<file path="config.mk">
export PLATFORM = asap7
export DESIGN_NAME = data_memory
export DESIGN_NICKNAME = d
export VERILOG_FILES = /design/src/rtl/common.sv /design/src/rtl/data_memory_array.sv /design/src/rtl/data_memory.sv
export SDC_FILE = /design/constraint.sdc
export NUM_CORES = 2
export LEC_CHECK = 0
export ABC_AREA = 1
export BUFFER_PORTS_ARGS = -buffer_cell BUFx2_ASAP7_75t_R
export CORE_MARGIN = 3
export CORE_UTILIZATION = 58
export CORNER = WC
export CTS_CLUSTER_SIZE = 14
export DETAILED_ROUTE_END_ITERATION = 7
export GPL_ROUTABILITY_DRIVEN = 1
export GPL_TIMING_DRIVEN = 1
export PLACE_DENSITY = 0.87
export REMOVE_ABC_BUFFERS = 1
export SLEW_MARGIN = 20
export SYNTH_ARGS = -nofsm -noshare
export SYNTH_HDL_FRONTEND = slang
export SYNTH_SLANG_ARGS = --single-unit
</file>
<file path="constraint.sdc">
# times in ps, capacitances in fF
create_clock -name clk -period 1680 [get_ports clk]
set_input_delay 84 -clock clk [delete_from_list [all_inputs] [get_ports clk]]
set_output_delay 84 -clock clk [all_outputs]
set_load 2 [all_outputs]
</file>
<file path="src/rtl/common.sv">
// Shared definitions for the memory-stage data path.
//   RESET       : active level of the synchronous reset
//   mem_size_t  : access size encoding (2'b11 is the illegal size)
//   Helpers     : alignment check, byte-enable generation, store lane
//                 replication and load extraction/extension for 32-bit words.
package common;

  localparam logic RESET = 1'b1;

  typedef enum logic [1:0] {
    MEM_BYTE = 2'b00,
    MEM_HALF = 2'b01,
    MEM_WORD = 2'b10
  } mem_size_t;

  // Byte lanes in a 32-bit data word.
  localparam int DM_LANES = 4;

  // Half needs addr[0]=0, word needs addr[1:0]=0; size 11 is always an error.
  function automatic logic misaligned(input logic [1:0] size, input logic [1:0] off);
    logic bad;
    case (size)
      MEM_BYTE: bad = 1'b0;
      MEM_HALF: bad = off[0];
      MEM_WORD: bad = (off != 2'b00);
      default:  bad = 1'b1;
    endcase
    return bad;
  endfunction

  function automatic logic [DM_LANES-1:0] byte_en(input logic [1:0] size, input logic [1:0] off);
    logic [DM_LANES-1:0] be;
    case (size)
      MEM_BYTE: be = 4'b0001 << off;
      MEM_HALF: be = off[1] ? 4'b1100 : 4'b0011;
      MEM_WORD: be = 4'b1111;
      default:  be = 4'b0000;
    endcase
    return be;
  endfunction

  // Store data arrives right-aligned; replicating it across the word puts the
  // correct bytes on every lane the byte-enable can select.
  function automatic logic [31:0] store_lanes(input logic [1:0] size, input logic [31:0] wd);
    logic [31:0] r;
    case (size)
      MEM_BYTE: r = {4{wd[7:0]}};
      MEM_HALF: r = {2{wd[15:0]}};
      default:  r = wd;
    endcase
    return r;
  endfunction

  function automatic logic [31:0] load_extend(input logic [31:0] word, input logic [1:0] size,
                                              input logic [1:0] off, input logic uns);
    logic [31:0] sh;
    logic [31:0] r;
    sh = word >> {off, 3'b000};
    case (size)
      MEM_BYTE: r = uns ? {24'h0, sh[7:0]}  : {{24{sh[7]}}, sh[7:0]};
      MEM_HALF: r = uns ? {16'h0, sh[15:0]} : {{16{sh[15]}}, sh[15:0]};
      default:  r = word;
    endcase
    return r;
  endfunction

endpackage

</file>
<file path="src/rtl/data_memory_array.sv">
// Byte-lane data RAM: 2^ADDR_W words of NUM_LANES bytes.
//   clk, rst : clock, synchronous active-high reset (clears every word)
//   we, be   : write strobe and per-lane byte enables
//   re       : read strobe; rdata holds its value until the next read
//   addr     : word index shared by read and write
//   wdata    : lane-ordered write data
//   rdata    : registered read data
module data_memory_array
  import common::*;
#(
  parameter int ADDR_W    = 6,
  parameter int NUM_LANES = 4
) (
  input  logic                        clk,
  input  logic                        rst,
  input  logic                        we,
  input  logic                        re,
  input  logic [ADDR_W-1:0]           addr,
  input  logic [NUM_LANES-1:0]        be,
  input  logic [NUM_LANES-1:0][7:0]   wdata,
  output logic [NUM_LANES-1:0][7:0]   rdata
);

  localparam int DEPTH = 1 << ADDR_W;

  // Each lane owns its own storage so a byte write never touches neighbours.
  for (genvar l = 0; l < NUM_LANES; l++) begin : g_lane
    logic [7:0] mem [DEPTH];
    logic [7:0] rd_q;

    always_ff @(posedge clk) begin
      if (rst == RESET) begin
        for (int i = 0; i < DEPTH; i++) mem[i] <= '0;
        rd_q <= '0;
      end else begin
        if (we && be[l]) mem[addr] <= wdata[l];
        if (re)          rd_q      <= mem[addr];
      end
    end

    assign rdata[l] = rd_q;
  end

endmodule

</file>
<file path="src/rtl/data_memory.sv">
// Memory-stage data memory responder with valid/ready request and response
// handshakes and a fixed added access latency.
//   clk, rst                  : clock, synchronous active-high reset
//   req_valid / req_ready     : request handshake (ready only in IDLE)
//   req_we, req_size,
//   req_unsigned, req_addr,
//   req_wdata                 : access descriptor, latched on accept
//   rsp_valid / rsp_ready     : response handshake (valid only in RESP)
//   rsp_rdata                 : extended load data, 0 for stores/errors
//   rsp_error                 : misaligned or illegal-size access
module data_memory
  import common::*;
#(
  parameter int DATA_ADDRESS_WIDTH = 6,
  parameter int CPU_DATA_WIDTH     = 32,
  parameter int WAIT_CYCLES        = 1
) (
  input  logic                          clk,
  input  logic                          rst,
  input  logic                          req_valid,
  output logic                          req_ready,
  input  logic                          req_we,
  input  logic [1:0]                    req_size,
  input  logic                          req_unsigned,
  input  logic [DATA_ADDRESS_WIDTH+1:0] req_addr,
  input  logic [CPU_DATA_WIDTH-1:0]     req_wdata,
  output logic                          rsp_valid,
  input  logic                          rsp_ready,
  output logic [CPU_DATA_WIDTH-1:0]     rsp_rdata,
  output logic                          rsp_error
);

  localparam int BAW = DATA_ADDRESS_WIDTH + 2;
  localparam logic [3:0] CNT_INIT = (WAIT_CYCLES > 0) ? 4'(WAIT_CYCLES - 1) : 4'd0;

  typedef enum logic [1:0] {IDLE, WAIT, RESP} state_t;

  typedef struct packed {
    logic                      we;
    logic [1:0]                size;
    logic                      uns;
    logic [BAW-1:0]            addr;
    logic [CPU_DATA_WIDTH-1:0] wdata;
  } req_t;

  state_t state_q, state_d;
  logic [3:0] cnt_q, cnt_d;
  req_t req_live, req_q, acc;
  logic err_q;
  logic accept, acc_go, acc_err;
  logic arr_we, arr_re;
  logic [DM_LANES-1:0]      arr_be;
  logic [DM_LANES-1:0][7:0] arr_wdata, arr_rdata;

  assign req_live = '{we: req_we, size: req_size, uns: req_unsigned,
                      addr: req_addr, wdata: req_wdata};

  assign req_ready = (state_q == IDLE) && (rst != RESET);
  assign accept    = req_valid && req_ready;

  always_comb begin
    state_d = state_q;
    cnt_d   = cnt_q;
    acc_go  = 1'b0;
    case (state_q)
      IDLE: if (accept) begin
        if (WAIT_CYCLES == 0) begin
          state_d = RESP;
          acc_go  = 1'b1;
        end else begin
          state_d = WAIT;
          cnt_d   = CNT_INIT;
        end
      end
      WAIT: if (cnt_q == 4'd0) begin
        state_d = RESP;
        acc_go  = 1'b1;
      end else begin
        cnt_d = cnt_q - 4'd1;
      end
      RESP: if (rsp_ready) state_d = IDLE;
      default: state_d = IDLE;
    endcase
  end

  always_ff @(posedge clk) begin
    if (rst == RESET) begin
      state_q <= IDLE;
      cnt_q   <= '0;
      req_q   <= '0;
      err_q   <= 1'b0;
    end else begin
      state_q <= state_d;
      cnt_q   <= cnt_d;
      if (accept) begin
        req_q <= req_live;
        err_q <= misaligned(req_size, req_addr[1:0]);
      end
    end
  end

  // With zero added latency the array is accessed on the accept edge itself,
  // before the latched copy exists, so the live request feeds the array.
  assign acc     = (state_q == IDLE) ? req_live : req_q;
  assign acc_err = misaligned(acc.size, acc.addr[1:0]);

  assign arr_we    = acc_go && acc.we && !acc_err;
  assign arr_re    = acc_go && !acc.we && !acc_err;
  assign arr_be    = byte_en(acc.size, acc.addr[1:0]);
  assign arr_wdata = store_lanes(acc.size, acc.wdata);

  data_memory_array #(
    .ADDR_W    (DATA_ADDRESS_WIDTH),
    .NUM_LANES (DM_LANES)
  ) u_array (
    .clk   (clk),
    .rst   (rst),
    .we    (arr_we),
    .re    (arr_re),
    .addr  (acc.addr[BAW-1:2]),
    .be    (arr_be),
    .wdata (arr_wdata),
    .rdata (arr_rdata)
  );

  // All sources are registers that only change on the edge entering RESP,
  // so the response is stable for as long as RESP is held.
  assign rsp_valid = (state_q == RESP);
  assign rsp_error = rsp_valid && err_q;
  assign rsp_rdata = (rsp_valid && !req_q.we && !err_q)
                   ? load_extend(arr_rdata, req_q.size, req_q.addr[1:0], req_q.uns)
                   : '0;

endmodule

</file>
<file path="asap7_excerpts/config.mk">
# Excerpt of asap7/config.mk
# A value set with ?= is a default, which the design's own settings replace.
export DONT_USE_CELLS          = *x1p*_ASAP7* *xp*_ASAP7*
export DONT_USE_CELLS          += SDF* ICG*
export IO_PLACER_H             ?= M4
export IO_PLACER_V             ?= M5
export PLACE_DENSITY ?= 0.60
export MIN_ROUTING_LAYER       ?= M2
export MIN_CLK_ROUTING_LAYER   ?= M4
export MAX_ROUTING_LAYER       ?= M7
</file>
<file path="asap7_excerpts/tech.lef">
# Excerpt of asap7/lef/asap7_tech_1x_201209.lef
LAYER M1
  TYPE ROUTING ;
  DIRECTION VERTICAL ;
  PITCH 0.036 ;
  WIDTH 0.018 ;
END M1
LAYER M2
  TYPE ROUTING ;
  DIRECTION HORIZONTAL ;
  WIDTH 0.018 ;
  PITCH 0.045 0.036 ;
END M2
LAYER M3
  TYPE ROUTING ;
  DIRECTION VERTICAL ;
  PITCH 0.036 ;
  WIDTH 0.018 ;
END M3
LAYER M4
  TYPE ROUTING ;
  DIRECTION HORIZONTAL ;
  PITCH 0.048 ;
  WIDTH 0.024 ;
END M4
LAYER M5
  TYPE ROUTING ;
  DIRECTION VERTICAL ;
  PITCH 0.048 ;
  WIDTH 0.024 ;
END M5
LAYER M6
  TYPE ROUTING ;
  DIRECTION HORIZONTAL ;
  PITCH 0.064 ;
  WIDTH 0.032 ;
END M6
LAYER M7
  TYPE ROUTING ;
  DIRECTION VERTICAL ;
  PITCH 0.064 ;
  WIDTH 0.032 ;
  TYPE ROUTING ;
  DIRECTION VERTICAL ;
END M7
# Excerpt of asap7/lef/asap7sc7p5t_28_R_1x_220121a.lef
SITE asap7sc7p5t
  CLASS CORE ;
  SIZE 0.054 BY 0.270 ;
END asap7sc7p5t
</file>
<file path="asap7_excerpts/setRC.tcl">
# Excerpt of asap7/setRC.tcl
# Resistance in kohm and capacitance in fF, per um of wire. Final timing uses extracted values instead.
set_layer_rc -layer M2 -resistance 4.62311E-02 -capacitance 1.84542E-01
set_layer_rc -layer M3 -resistance 3.63251E-02 -capacitance 1.53955E-01
set_layer_rc -layer M4 -resistance 2.03083E-02 -capacitance 1.89434E-01
set_layer_rc -layer M5 -resistance 1.93005E-02 -capacitance 1.71593E-01
set_layer_rc -layer M6 -resistance 1.18619E-02 -capacitance 1.76146E-01
set_layer_rc -layer M7 -resistance 1.25311E-02 -capacitance 1.47030E-01
set_wire_rc -signal -resistance 3.23151E-02 -capacitance 1.73323E-01
set_wire_rc -clock -resistance 5.13971E-02 -capacitance 1.44549E-01
</file>
<file path="asap7_excerpts/cells.lib">
/* Excerpt of the cell library that the flow read, with its values unchanged. Cells: for some kinds
   of gate, the type with the most total area after synthesis. It also covers part of the worst
   setup path after layout. Delay tables are given for some arcs of that path. The other tables are
   samples, cut to their first index points. Units and nominal conditions, the same in each file,
   are given once. Everything else is left out. */
/* asap7/lib/NLDM/asap7sc7p5t_OA_RVT_SS_nldm_211120.lib.gz */
library (asap7sc7p5t_OA_RVT_SS_nldm_211120) {
  delay_model : table_lookup;
  capacitive_load_unit (1,ff);
  leakage_power_unit : "1pW";
  time_unit : "1ps";
  voltage_unit : "1V";
  input_threshold_pct_fall : 50;
  input_threshold_pct_rise : 50;
  nom_temperature : 100;
  nom_voltage : 0.63;
  output_threshold_pct_fall : 50;
  output_threshold_pct_rise : 50;
  slew_lower_threshold_pct_fall : 10;
  slew_lower_threshold_pct_rise : 10;
  slew_upper_threshold_pct_fall : 90;
  slew_upper_threshold_pct_rise : 90;
  operating_conditions (PVT_0P63V_100C) {
    process : 1;
    temperature : 100;
    voltage : 0.63;
  }
  cell (OAI21x1_ASAP7_75t_R) {
    area : 0.11664;
    leakage_power () {
      value : 1909.21;
    }
    pin (Y) {
      direction : output;
      function : "(!A1 * !A2) + (!B)";
    }
    pin (A1) {
      direction : input;
      capacitance : 1.02824;
    }
    pin (A2) {
      direction : input;
      capacitance : 0.874367;
    }
    pin (B) {
      direction : input;
      capacitance : 1.16756;
    }
  }
}
/* asap7/lib/NLDM/asap7sc7p5t_SEQ_RVT_SS_nldm_220123.lib */
library (asap7sc7p5t_SEQ_RVT_SS_nldm_220123) {
  lu_table_template (delay_template_7x7) {
    variable_1 : input_net_transition;
    variable_2 : total_output_net_capacitance;
  }
  power_lut_template (passive_power_template_7x1) {
    variable_1 : input_transition_time;
  }
  cell (DFFHQNx1_ASAP7_75t_R) {
    area : 0.2916;
    leakage_power () {
      value : 3148.24;
    }
    pin (QN) {
      direction : output;
      function : "IQN";
      timing () {
        related_pin : "CLK";
        timing_sense : non_unate;
        timing_type : rising_edge;
        cell_fall (delay_template_7x7) {
          index_1 ("5, 10, 20, 40, 80, 160, 320");
          index_2 ("0.72, 1.44, 2.88, 5.76, 11.52, 23.04, 46.08");
          values ( \
            "68.9433, 77.2515, 90.3294, 109.369, 140.568, 197.644, 309.42", \
            "70.7562, 79.0601, 92.1511, 111.196, 142.39, 199.458, 311.233", \
            "74.375, 82.6789, 95.7604, 114.813, 145.952, 203.077, 314.854", \
            "81.2066, 89.5065, 102.591, 121.647, 152.842, 209.916, 321.694", \
            "91.8459, 100.137, 113.216, 132.27, 163.476, 220.554, 332.333", \
            "106.723, 115.02, 128.135, 147.19, 178.431, 235.508, 347.295", \
            "127.73, 135.986, 149.019, 168.13, 199.333, 256.593, 368.331" \
          );
        }
      }
    }
    pin (CLK) {
      direction : input;
      capacitance : 0.446638;
      internal_power () {
        when : "(!D * !QN)";
        fall_power (passive_power_template_7x1) {
          index_1 ("5, 10, 20");
          values ( \
            "0.451302, 0.449199, 0.445102" \
          );
        }
      }
    }
    pin (D) {
      direction : input;
      capacitance : 0.524726;
    }
    ff (IQN,IQNN) {
      clocked_on : "CLK";
      next_state : "!D";
    }
  }
}
/* asap7/lib/NLDM/asap7sc7p5t_SIMPLE_RVT_SS_nldm_211120.lib.gz */
library (asap7sc7p5t_SIMPLE_RVT_SS_nldm_211120) {
  lu_table_template (delay_template_7x7_x1) {
    variable_1 : input_net_transition;
    variable_2 : total_output_net_capacitance;
  }
  cell (AND3x1_ASAP7_75t_R) {
    area : 0.08748;
    pin (Y) {
      direction : output;
      function : "(A * B * C)";
      timing () {
        related_pin : "A";
        timing_sense : positive_unate;
        timing_type : combinational;
        cell_rise (delay_template_7x7_x1) {
          index_1 ("5, 10, 20, 40, 80, 160, 320");
          index_2 ("0.72, 1.44, 2.88, 5.76, 11.52, 23.04, 46.08");
          values ( \
            "32.363, 38.2503, 48.4639, 67.4339, 104.471, 178.087, 325.214", \
            "33.5846, 39.4372, 49.68, 68.6199, 105.639, 179.299, 326.463", \
            "36.3848, 42.2546, 52.4902, 71.4648, 108.483, 182.143, 329.266", \
            "42.2451, 48.0964, 58.3239, 77.2968, 114.34, 188.013, 335.146", \
            "51.2541, 57.2655, 67.7861, 86.8712, 123.962, 197.656, 344.785", \
            "64.2065, 70.3738, 81.1003, 100.238, 137.65, 211.459, 358.514", \
            "83.2078, 89.9313, 100.73, 120.083, 157.588, 231.931, 379.383" \
          );
        }
      }
    }
    pin (A) {
      direction : input;
      capacitance : 0.548668;
    }
    pin (B) {
      direction : input;
      capacitance : 0.511133;
    }
    pin (C) {
      direction : input;
      capacitance : 0.510343;
    }
  }
  cell (NAND3x1_ASAP7_75t_R) {
    area : 0.16038;
    leakage_power () {
      value : 1108.92;
    }
    pin (Y) {
      direction : output;
      function : "(!A) + (!B) + (!C)";
    }
    pin (A) {
      direction : input;
      capacitance : 1.2053;
    }
    pin (B) {
      direction : input;
      capacitance : 1.17111;
    }
    pin (C) {
      direction : input;
      capacitance : 1.11928;
    }
  }
  cell (NOR2x2_ASAP7_75t_R) {
    area : 0.1458;
    pin (Y) {
      direction : output;
      function : "(!A * !B)";
      timing () {
        related_pin : "B";
        timing_sense : negative_unate;
        timing_type : combinational;
        cell_rise (delay_template_7x7_x1) {
          index_1 ("5, 10, 20, 40, 80, 160, 320");
          index_2 ("1.44, 2.88, 5.76, 11.52, 23.04, 46.08, 92.16");
          values ( \
            "12.3459, 17.1051, 26.3921, 44.7847, 81.5403, 154.86, 301.297", \
            "13.7736, 18.5848, 27.926, 46.3576, 82.9721, 156.307, 302.844", \
            "16.6781, 21.4803, 30.8185, 49.2726, 85.8668, 159.17, 305.61", \
            "20.7427, 27.0768, 37.1449, 55.6709, 92.3044, 165.312, 311.849", \
            "25.6614, 34.1829, 47.7069, 68.4338, 105.231, 178.364, 324.004", \
            "31.064, 42.6619, 60.8391, 88.4123, 131.155, 204.422, 350.074", \
            "36.9558, 51.8464, 76.2493, 112.993, 170.197, 256.391, 402.976" \
          );
        }
      }
    }
    pin (A) {
      direction : input;
      capacitance : 1.81013;
    }
    pin (B) {
      direction : input;
      capacitance : 1.92722;
    }
  }
}
</file>
# ---- Use of the excerpt's cells after synthesis
# lib_cell count total_area_um2
set synth_cell_usage {}
lappend synth_cell_usage {DFFHQNx1 2131 621.400}
lappend synth_cell_usage {OAI21x1 3190 372.082}
lappend synth_cell_usage {NAND3x1 2060 330.383}
lappend synth_cell_usage {AND3x1 68 5.949}
lappend synth_cell_usage {NOR2x2 2 0.292}
lappend synth_cell_usage {{other types (26)} 5341 519.296}
lappend synth_cell_usage {{all cells} 12792 1849.400}

# ---- Cell delays on the worst setup path of the routed design
# Loads are pin plus wire capacitance. Wire resistance can move a delay away from a plain table lookup.
dict set report layout_launch {
  path_kind {register to register}
  launch_clk_at_ps 173.4
}
# lib_cell pins edge_in_out input_wire_delay_ps input_slew_ps load_fF arc_delay_ps
set layout_arcs {}
lappend layout_arcs {DFFHQNx1 {CLK -> QN} {rise -> fall} 0.0 18.7 0.88 75.7}
lappend layout_arcs {BUFx2 {A -> Y} {fall -> fall} 0.1 32.1 20.41 84.7}
lappend layout_arcs {NAND2x2 {B -> Y} {fall -> rise} 1.9 115.5 21.88 118.0}
lappend layout_arcs {NOR2x1 {B -> Y} {rise -> fall} 4.0 183.3 1.15 47.0}
lappend layout_arcs {AOI21x1 {B -> Y} {fall -> rise} 0.1 48.8 15.13 119.0}
lappend layout_arcs {INVx2 {A -> Y} {rise -> fall} 3.0 241.7 10.38 93.4}
lappend layout_arcs {NOR2x1 {B -> Y} {fall -> rise} 0.4 117.9 2.70 51.6}
lappend layout_arcs {AND3x1 {A -> Y} {rise -> rise} 0.2 69.6 1.17 52.6}
lappend layout_arcs {NOR2x1 {B -> Y} {rise -> fall} 0.1 27.5 2.05 24.8}
lappend layout_arcs {NOR2x2 {B -> Y} {fall -> rise} 0.2 35.6 8.83 44.1}
lappend layout_arcs {BUFx6f {A -> Y} {rise -> rise} 3.6 76.7 14.29 53.6}
lappend layout_arcs {BUFx16f {A -> Y} {rise -> rise} 3.4 44.8 38.03 50.7}
lappend layout_arcs {BUFx24 {A -> Y} {rise -> rise} 7.0 52.4 42.28 51.3}
lappend layout_arcs {BUFx6f {A -> Y} {rise -> rise} 22.0 82.0 74.63 95.7}
lappend layout_arcs {BUFx5 {A -> Y} {rise -> rise} 49.1 253.1 65.89 160.1}
lappend layout_arcs {NAND3x1 {A -> Y} {rise -> fall} 26.4 229.1 1.57 40.3}
lappend layout_arcs {OAI21x1 {B -> Y} {fall -> rise} 0.2 59.5 0.67 19.5}
dict set report layout_path_end {
  arrival_ps 1477.2
  t_required_ps 1813.4
  setup_slack_ps 336.2
}

==> results.yml <==
timing:
  hold_violations: 0
  setup-tns-final_ps: 0
  timing.final.crit_share_pct: 80.0
  rsz0062_at_grt: "false"
  setup_viol: 0
  final.setup_skew_ps: 25.5
  fmax_mhz: 744
  post-route-min-period_ps: 1344
  worstMarginPinSlew_ps: 299
  slew_violations: 0
  max_slew_margin_pct: 6.63
worst_hold_path:
  hold_path_depth: 4
  hold_path_class: "input pin to flop"
drt:
  m3_length_um: 23200
  initialDrtViolationCount: 2552
  drt_pre_antenna_iters: 8
  route.detailed.drc: 0
  wl_per_cell_um: 3.76
  routed_via_density: 10.1
  antenna_left: 0
  wl_m4_um: 8100
  routed_wl_um: 47500
  vias: 127321
  wl_m2_um: 14100
worst_setup_path:
  crit_slowest_cell: "BUFx5"
  cp_top_family: "buffers and inverters"
  cp-end-kind: "flop"
  crit_end: "u_array.g_lane[3].mem[36][3]"
  r2r_end: "u_array.g_lane[3].mem[36][3]"
  worst_ep_arrival_time_ps: 1477
  cp.depth: 16
  cp-startpoint: "state_q[0]"
  cp-start-kind: "flop"
  path_common_cell: "NOR2x1"
  rr_startpoint: "state_q[0]"
  r2r_slack_ps: 336
  cpPeakStageDelay_ps: 160
  crit_chain: "BUFx2 -> NAND2x2 -> NOR2x1 -> AOI21x1 -> INVx2 -> NOR2x1 -> AND3x1 -> NOR2x1 -> NOR2x2 -> BUFx6f -> BUFx16f -> BUFx24 -> BUFx6f -> BUFx5 -> NAND3x1 -> OAI21x1"
  crit_buf_inv: 7
  rr_worst_depth: 16
  path_max_fanout: 55
  required_ps: 1813
  path_class: "flop to flop"
power_and_ir_drop:
  intPower_mw: 2.08
  leakagePower_nw: 23300
  pwr-share-clk_pct: 43.9
  switchingPower_mw: 0.806
  p_per_area_mw_per_mm2: 1540
  power.share.switching_pct: 27.7
  seqPwrFrac_pct: 41.3
  ir_drop_mv: 1.13
  pwr-share-comb_pct: 14.8
cells_and_area:
  drive_above_1_share_pct: 8.51
  syn2layout_area_growth_pct: 1.96
  regArea_sq_um: 621
  postLayoutCoreUtil_pct: 59.5
  fillers: 12903
  multi_input_area_sq_mm: 0.00109
  num_antenna_cells: 0
  nNetsFinal: 12026
logic_synthesis:
  synthTopCellsByCount: "OAI21x1 (3190), AOI21x1 (2144), DFFHQNx1 (2131), NAND3x1 (2060), BUFx2 (1130)"
  syn_area_sq_mm: 0.00185
  synth.most_common_cell: "OAI21x1"
  synthCells: 12792
  ys_warn_count: 1
  syn_area_per_cell_sq_um: 0.145
  netlist.area_leader.share_pct: 33.6
  synth.distinct_cells: 31
  synth.ff_latch_count: 2131
  synth_top_cell_by_area: "DFFHQNx1"
  synthTopCellsByArea: "DFFHQNx1 (34%), OAI21x1 (20%), NAND3x1 (18%)"
  ys_seq_area_share_pct: 33.6
  yosys_most_used_dff: "DFFHQNx1"
  synthArstFlopShare_pct: 0
outcome:
  status: "finished, final reports clean"
clock_tree:
  cts_resized: 0
  clkTransAtPathRegs_ps: 19
  holdBufCountCts: 130
  cts.htree.levels: 4
  postCtsSetupRepairBufs: 0
  insertion_delay_ps: 177
  cts_root_buffer: "BUFx16f"
  tritoncts: "built"
  numCtsBuffers: 178
  cts.sinks: 2131
  cts.path.max_buffers: 4
placed_design:
  place.gp.congestion: 0.627
  dp_hpwl_um: 31000
  port_buffers: 82
floorplanning:
  io_pins: 83
  die_y_um: 62.5
  dieArea_sq_mm: 0.00390
  die_w_um: 62.5
  num_rows: 208
  core_area_sq_mm: 0.00317
  floorplan.initialDensity_pct: 58.4
global_routing:
  grt_pass1_vias: 111969
  grt_first_pass_wirelength_um: 69500
  grt_max_degree: 94
  track_usage_pct: 14.0
  overflow: 0
flow_run:
  maxCapViolCount: 0
layout make-up:
| type | count | area share, % |
|---|---|---|
| clock buffer | 192 | 4.12 |
| clock inverter | 4 | 0.0773 |
| inverter | 151 | 0.379 |
| multi-input combinational | 8901 | 57.9 |
| sequential | 2131 | 33.0 |
| tap | 626 | 0.968 |
| timing repair buffer | 615 | 3.58 |
metrics by stage:
stage	instance area, sq um	hold WS (ps)	total power, mW	setup slack [ps]	std cells
finish	1890	24.5	2.91	336	12620
global route	1890	13.5	2.94	337	12620
CTS	1870	0.295	2.88	395	12563
detailed placement	1780	77.0	1.64	416	12237
global placement	1780	75.8	1.63	443	12225
floorplan	1720	74.8	1.53	-10471	11183
worst register-to-register path: cells and delay by family (launching register included):
kind	cells	stage delay [ps]
buf+inv	7	678
simple gates	7	412
compound gates	2	139
flops	1	76
routing by layer:
| metal | share of wire (%) | up-vias | GRT usage [%] |
|---|---|---|---|
| M6 | 0.14 | 5 | 0 |
| M4 | 17 | 1034 | 5.03 |
| M2 | 30 | 70980 | 31.3 |
| M3 | 49 | 11644 | 28.4 |
| M5 | 4.2 | 56 | 3.59 |
| M1 | - | 43602 | - |
| M7 | 0.0084 | - | 0 |
logic make-up (layout without fill, tap and decap cells):
group / count (synthesis) / in the layout / synth area share (%)
AO/OA/AOI/OAI: 6342 / 6342 / 38.6
buffers and inverters: 1760 / 962 / 7.37
flip-flops: 2131 / 2131 / 33.6
AND/OR/NAND/NOR: 2559 / 2559 / 20.5
power by group through the flow:
stage / combinational, mW / sequential [mW] / clock (mW)
2_1_floorplan: 0.294 / 1.24 / 0
3_3_place_gp: 0.397 / 1.24 / 0
3_5_place_dp: 0.403 / 1.24 / 0
4_1_cts: 0.408 / 1.20 / 1.27
5_1_grt: 0.437 / 1.20 / 1.30
6_report: 0.432 / 1.20 / 1.28
sequential cells by signal, summed over array words and instances, names as in the netlist:
| name | flops |
|---|---|
| req_q | 44 |
| cnt_q | 4 |
| u_array.g_lane.mem | 2048 |
| err_q | 1 |
| u_array.g_lane.rd_q | 32 |
| state_q | 2 |
cell usage in the layout, fill, tap and decap left out, types with 2 or more instances in the layout:
master / synthesis / routed
AND2x2: 95 / 95
AND3x1: 68 / 68
AO21x1: 924 / 906
AO21x2: 0 / 18
AO32x1: 8 / 8
AOI211x1: 7 / 7
AOI21x1: 2144 / 2144
AOI22x1: 7 / 7
BUFx10: 0 / 14
BUFx12: 0 / 2
BUFx12f: 0 / 10
BUFx16f: 0 / 44
BUFx2: 1130 / 314
BUFx24: 0 / 168
BUFx3: 298 / 78
BUFx4f: 29 / 4
BUFx5: 31 / 129
BUFx6f: 39 / 44
DFFHQNx1: 2131 / 2130
INVx1: 142 / 135
INVx2: 6 / 8
INVx4: 1 / 4
INVx6: 2 / 3
NAND2x1: 144 / 144
NAND2x2: 2 / 2
NAND3x1: 2060 / 2058
NAND3x2: 0 / 2
NOR2x1: 108 / 106
NOR2x2: 2 / 4
NOR3x1: 60 / 60
OA211x2: 29 / 29
OA21x2: 32 / 32
OAI21x1: 3190 / 3190
OR2x2: 10 / 10
OR3x1: 9 / 9
worst min-delay path by stage:
stage | from | slack (ps) | end
3_5_place_dp | u_array.g_lane[0].mem[28][2] | 77 | u_array.g_lane[0].mem[28][2]
5_1_grt | req_wdata[22] | 14 | req_q[22]
6_report | req_wdata[22] | 24 | req_q[22]
4_1_cts | req_wdata[25] | 0.3 | req_q[25]
2_1_floorplan | u_array.g_lane[0].mem[0][0] | 75 | u_array.g_lane[0].mem[0][0]
3_3_place_gp | u_array.g_lane[0].mem[29][5] | 76 | u_array.g_lane[0].mem[29][5]
(Power assumes the default switching activity.)
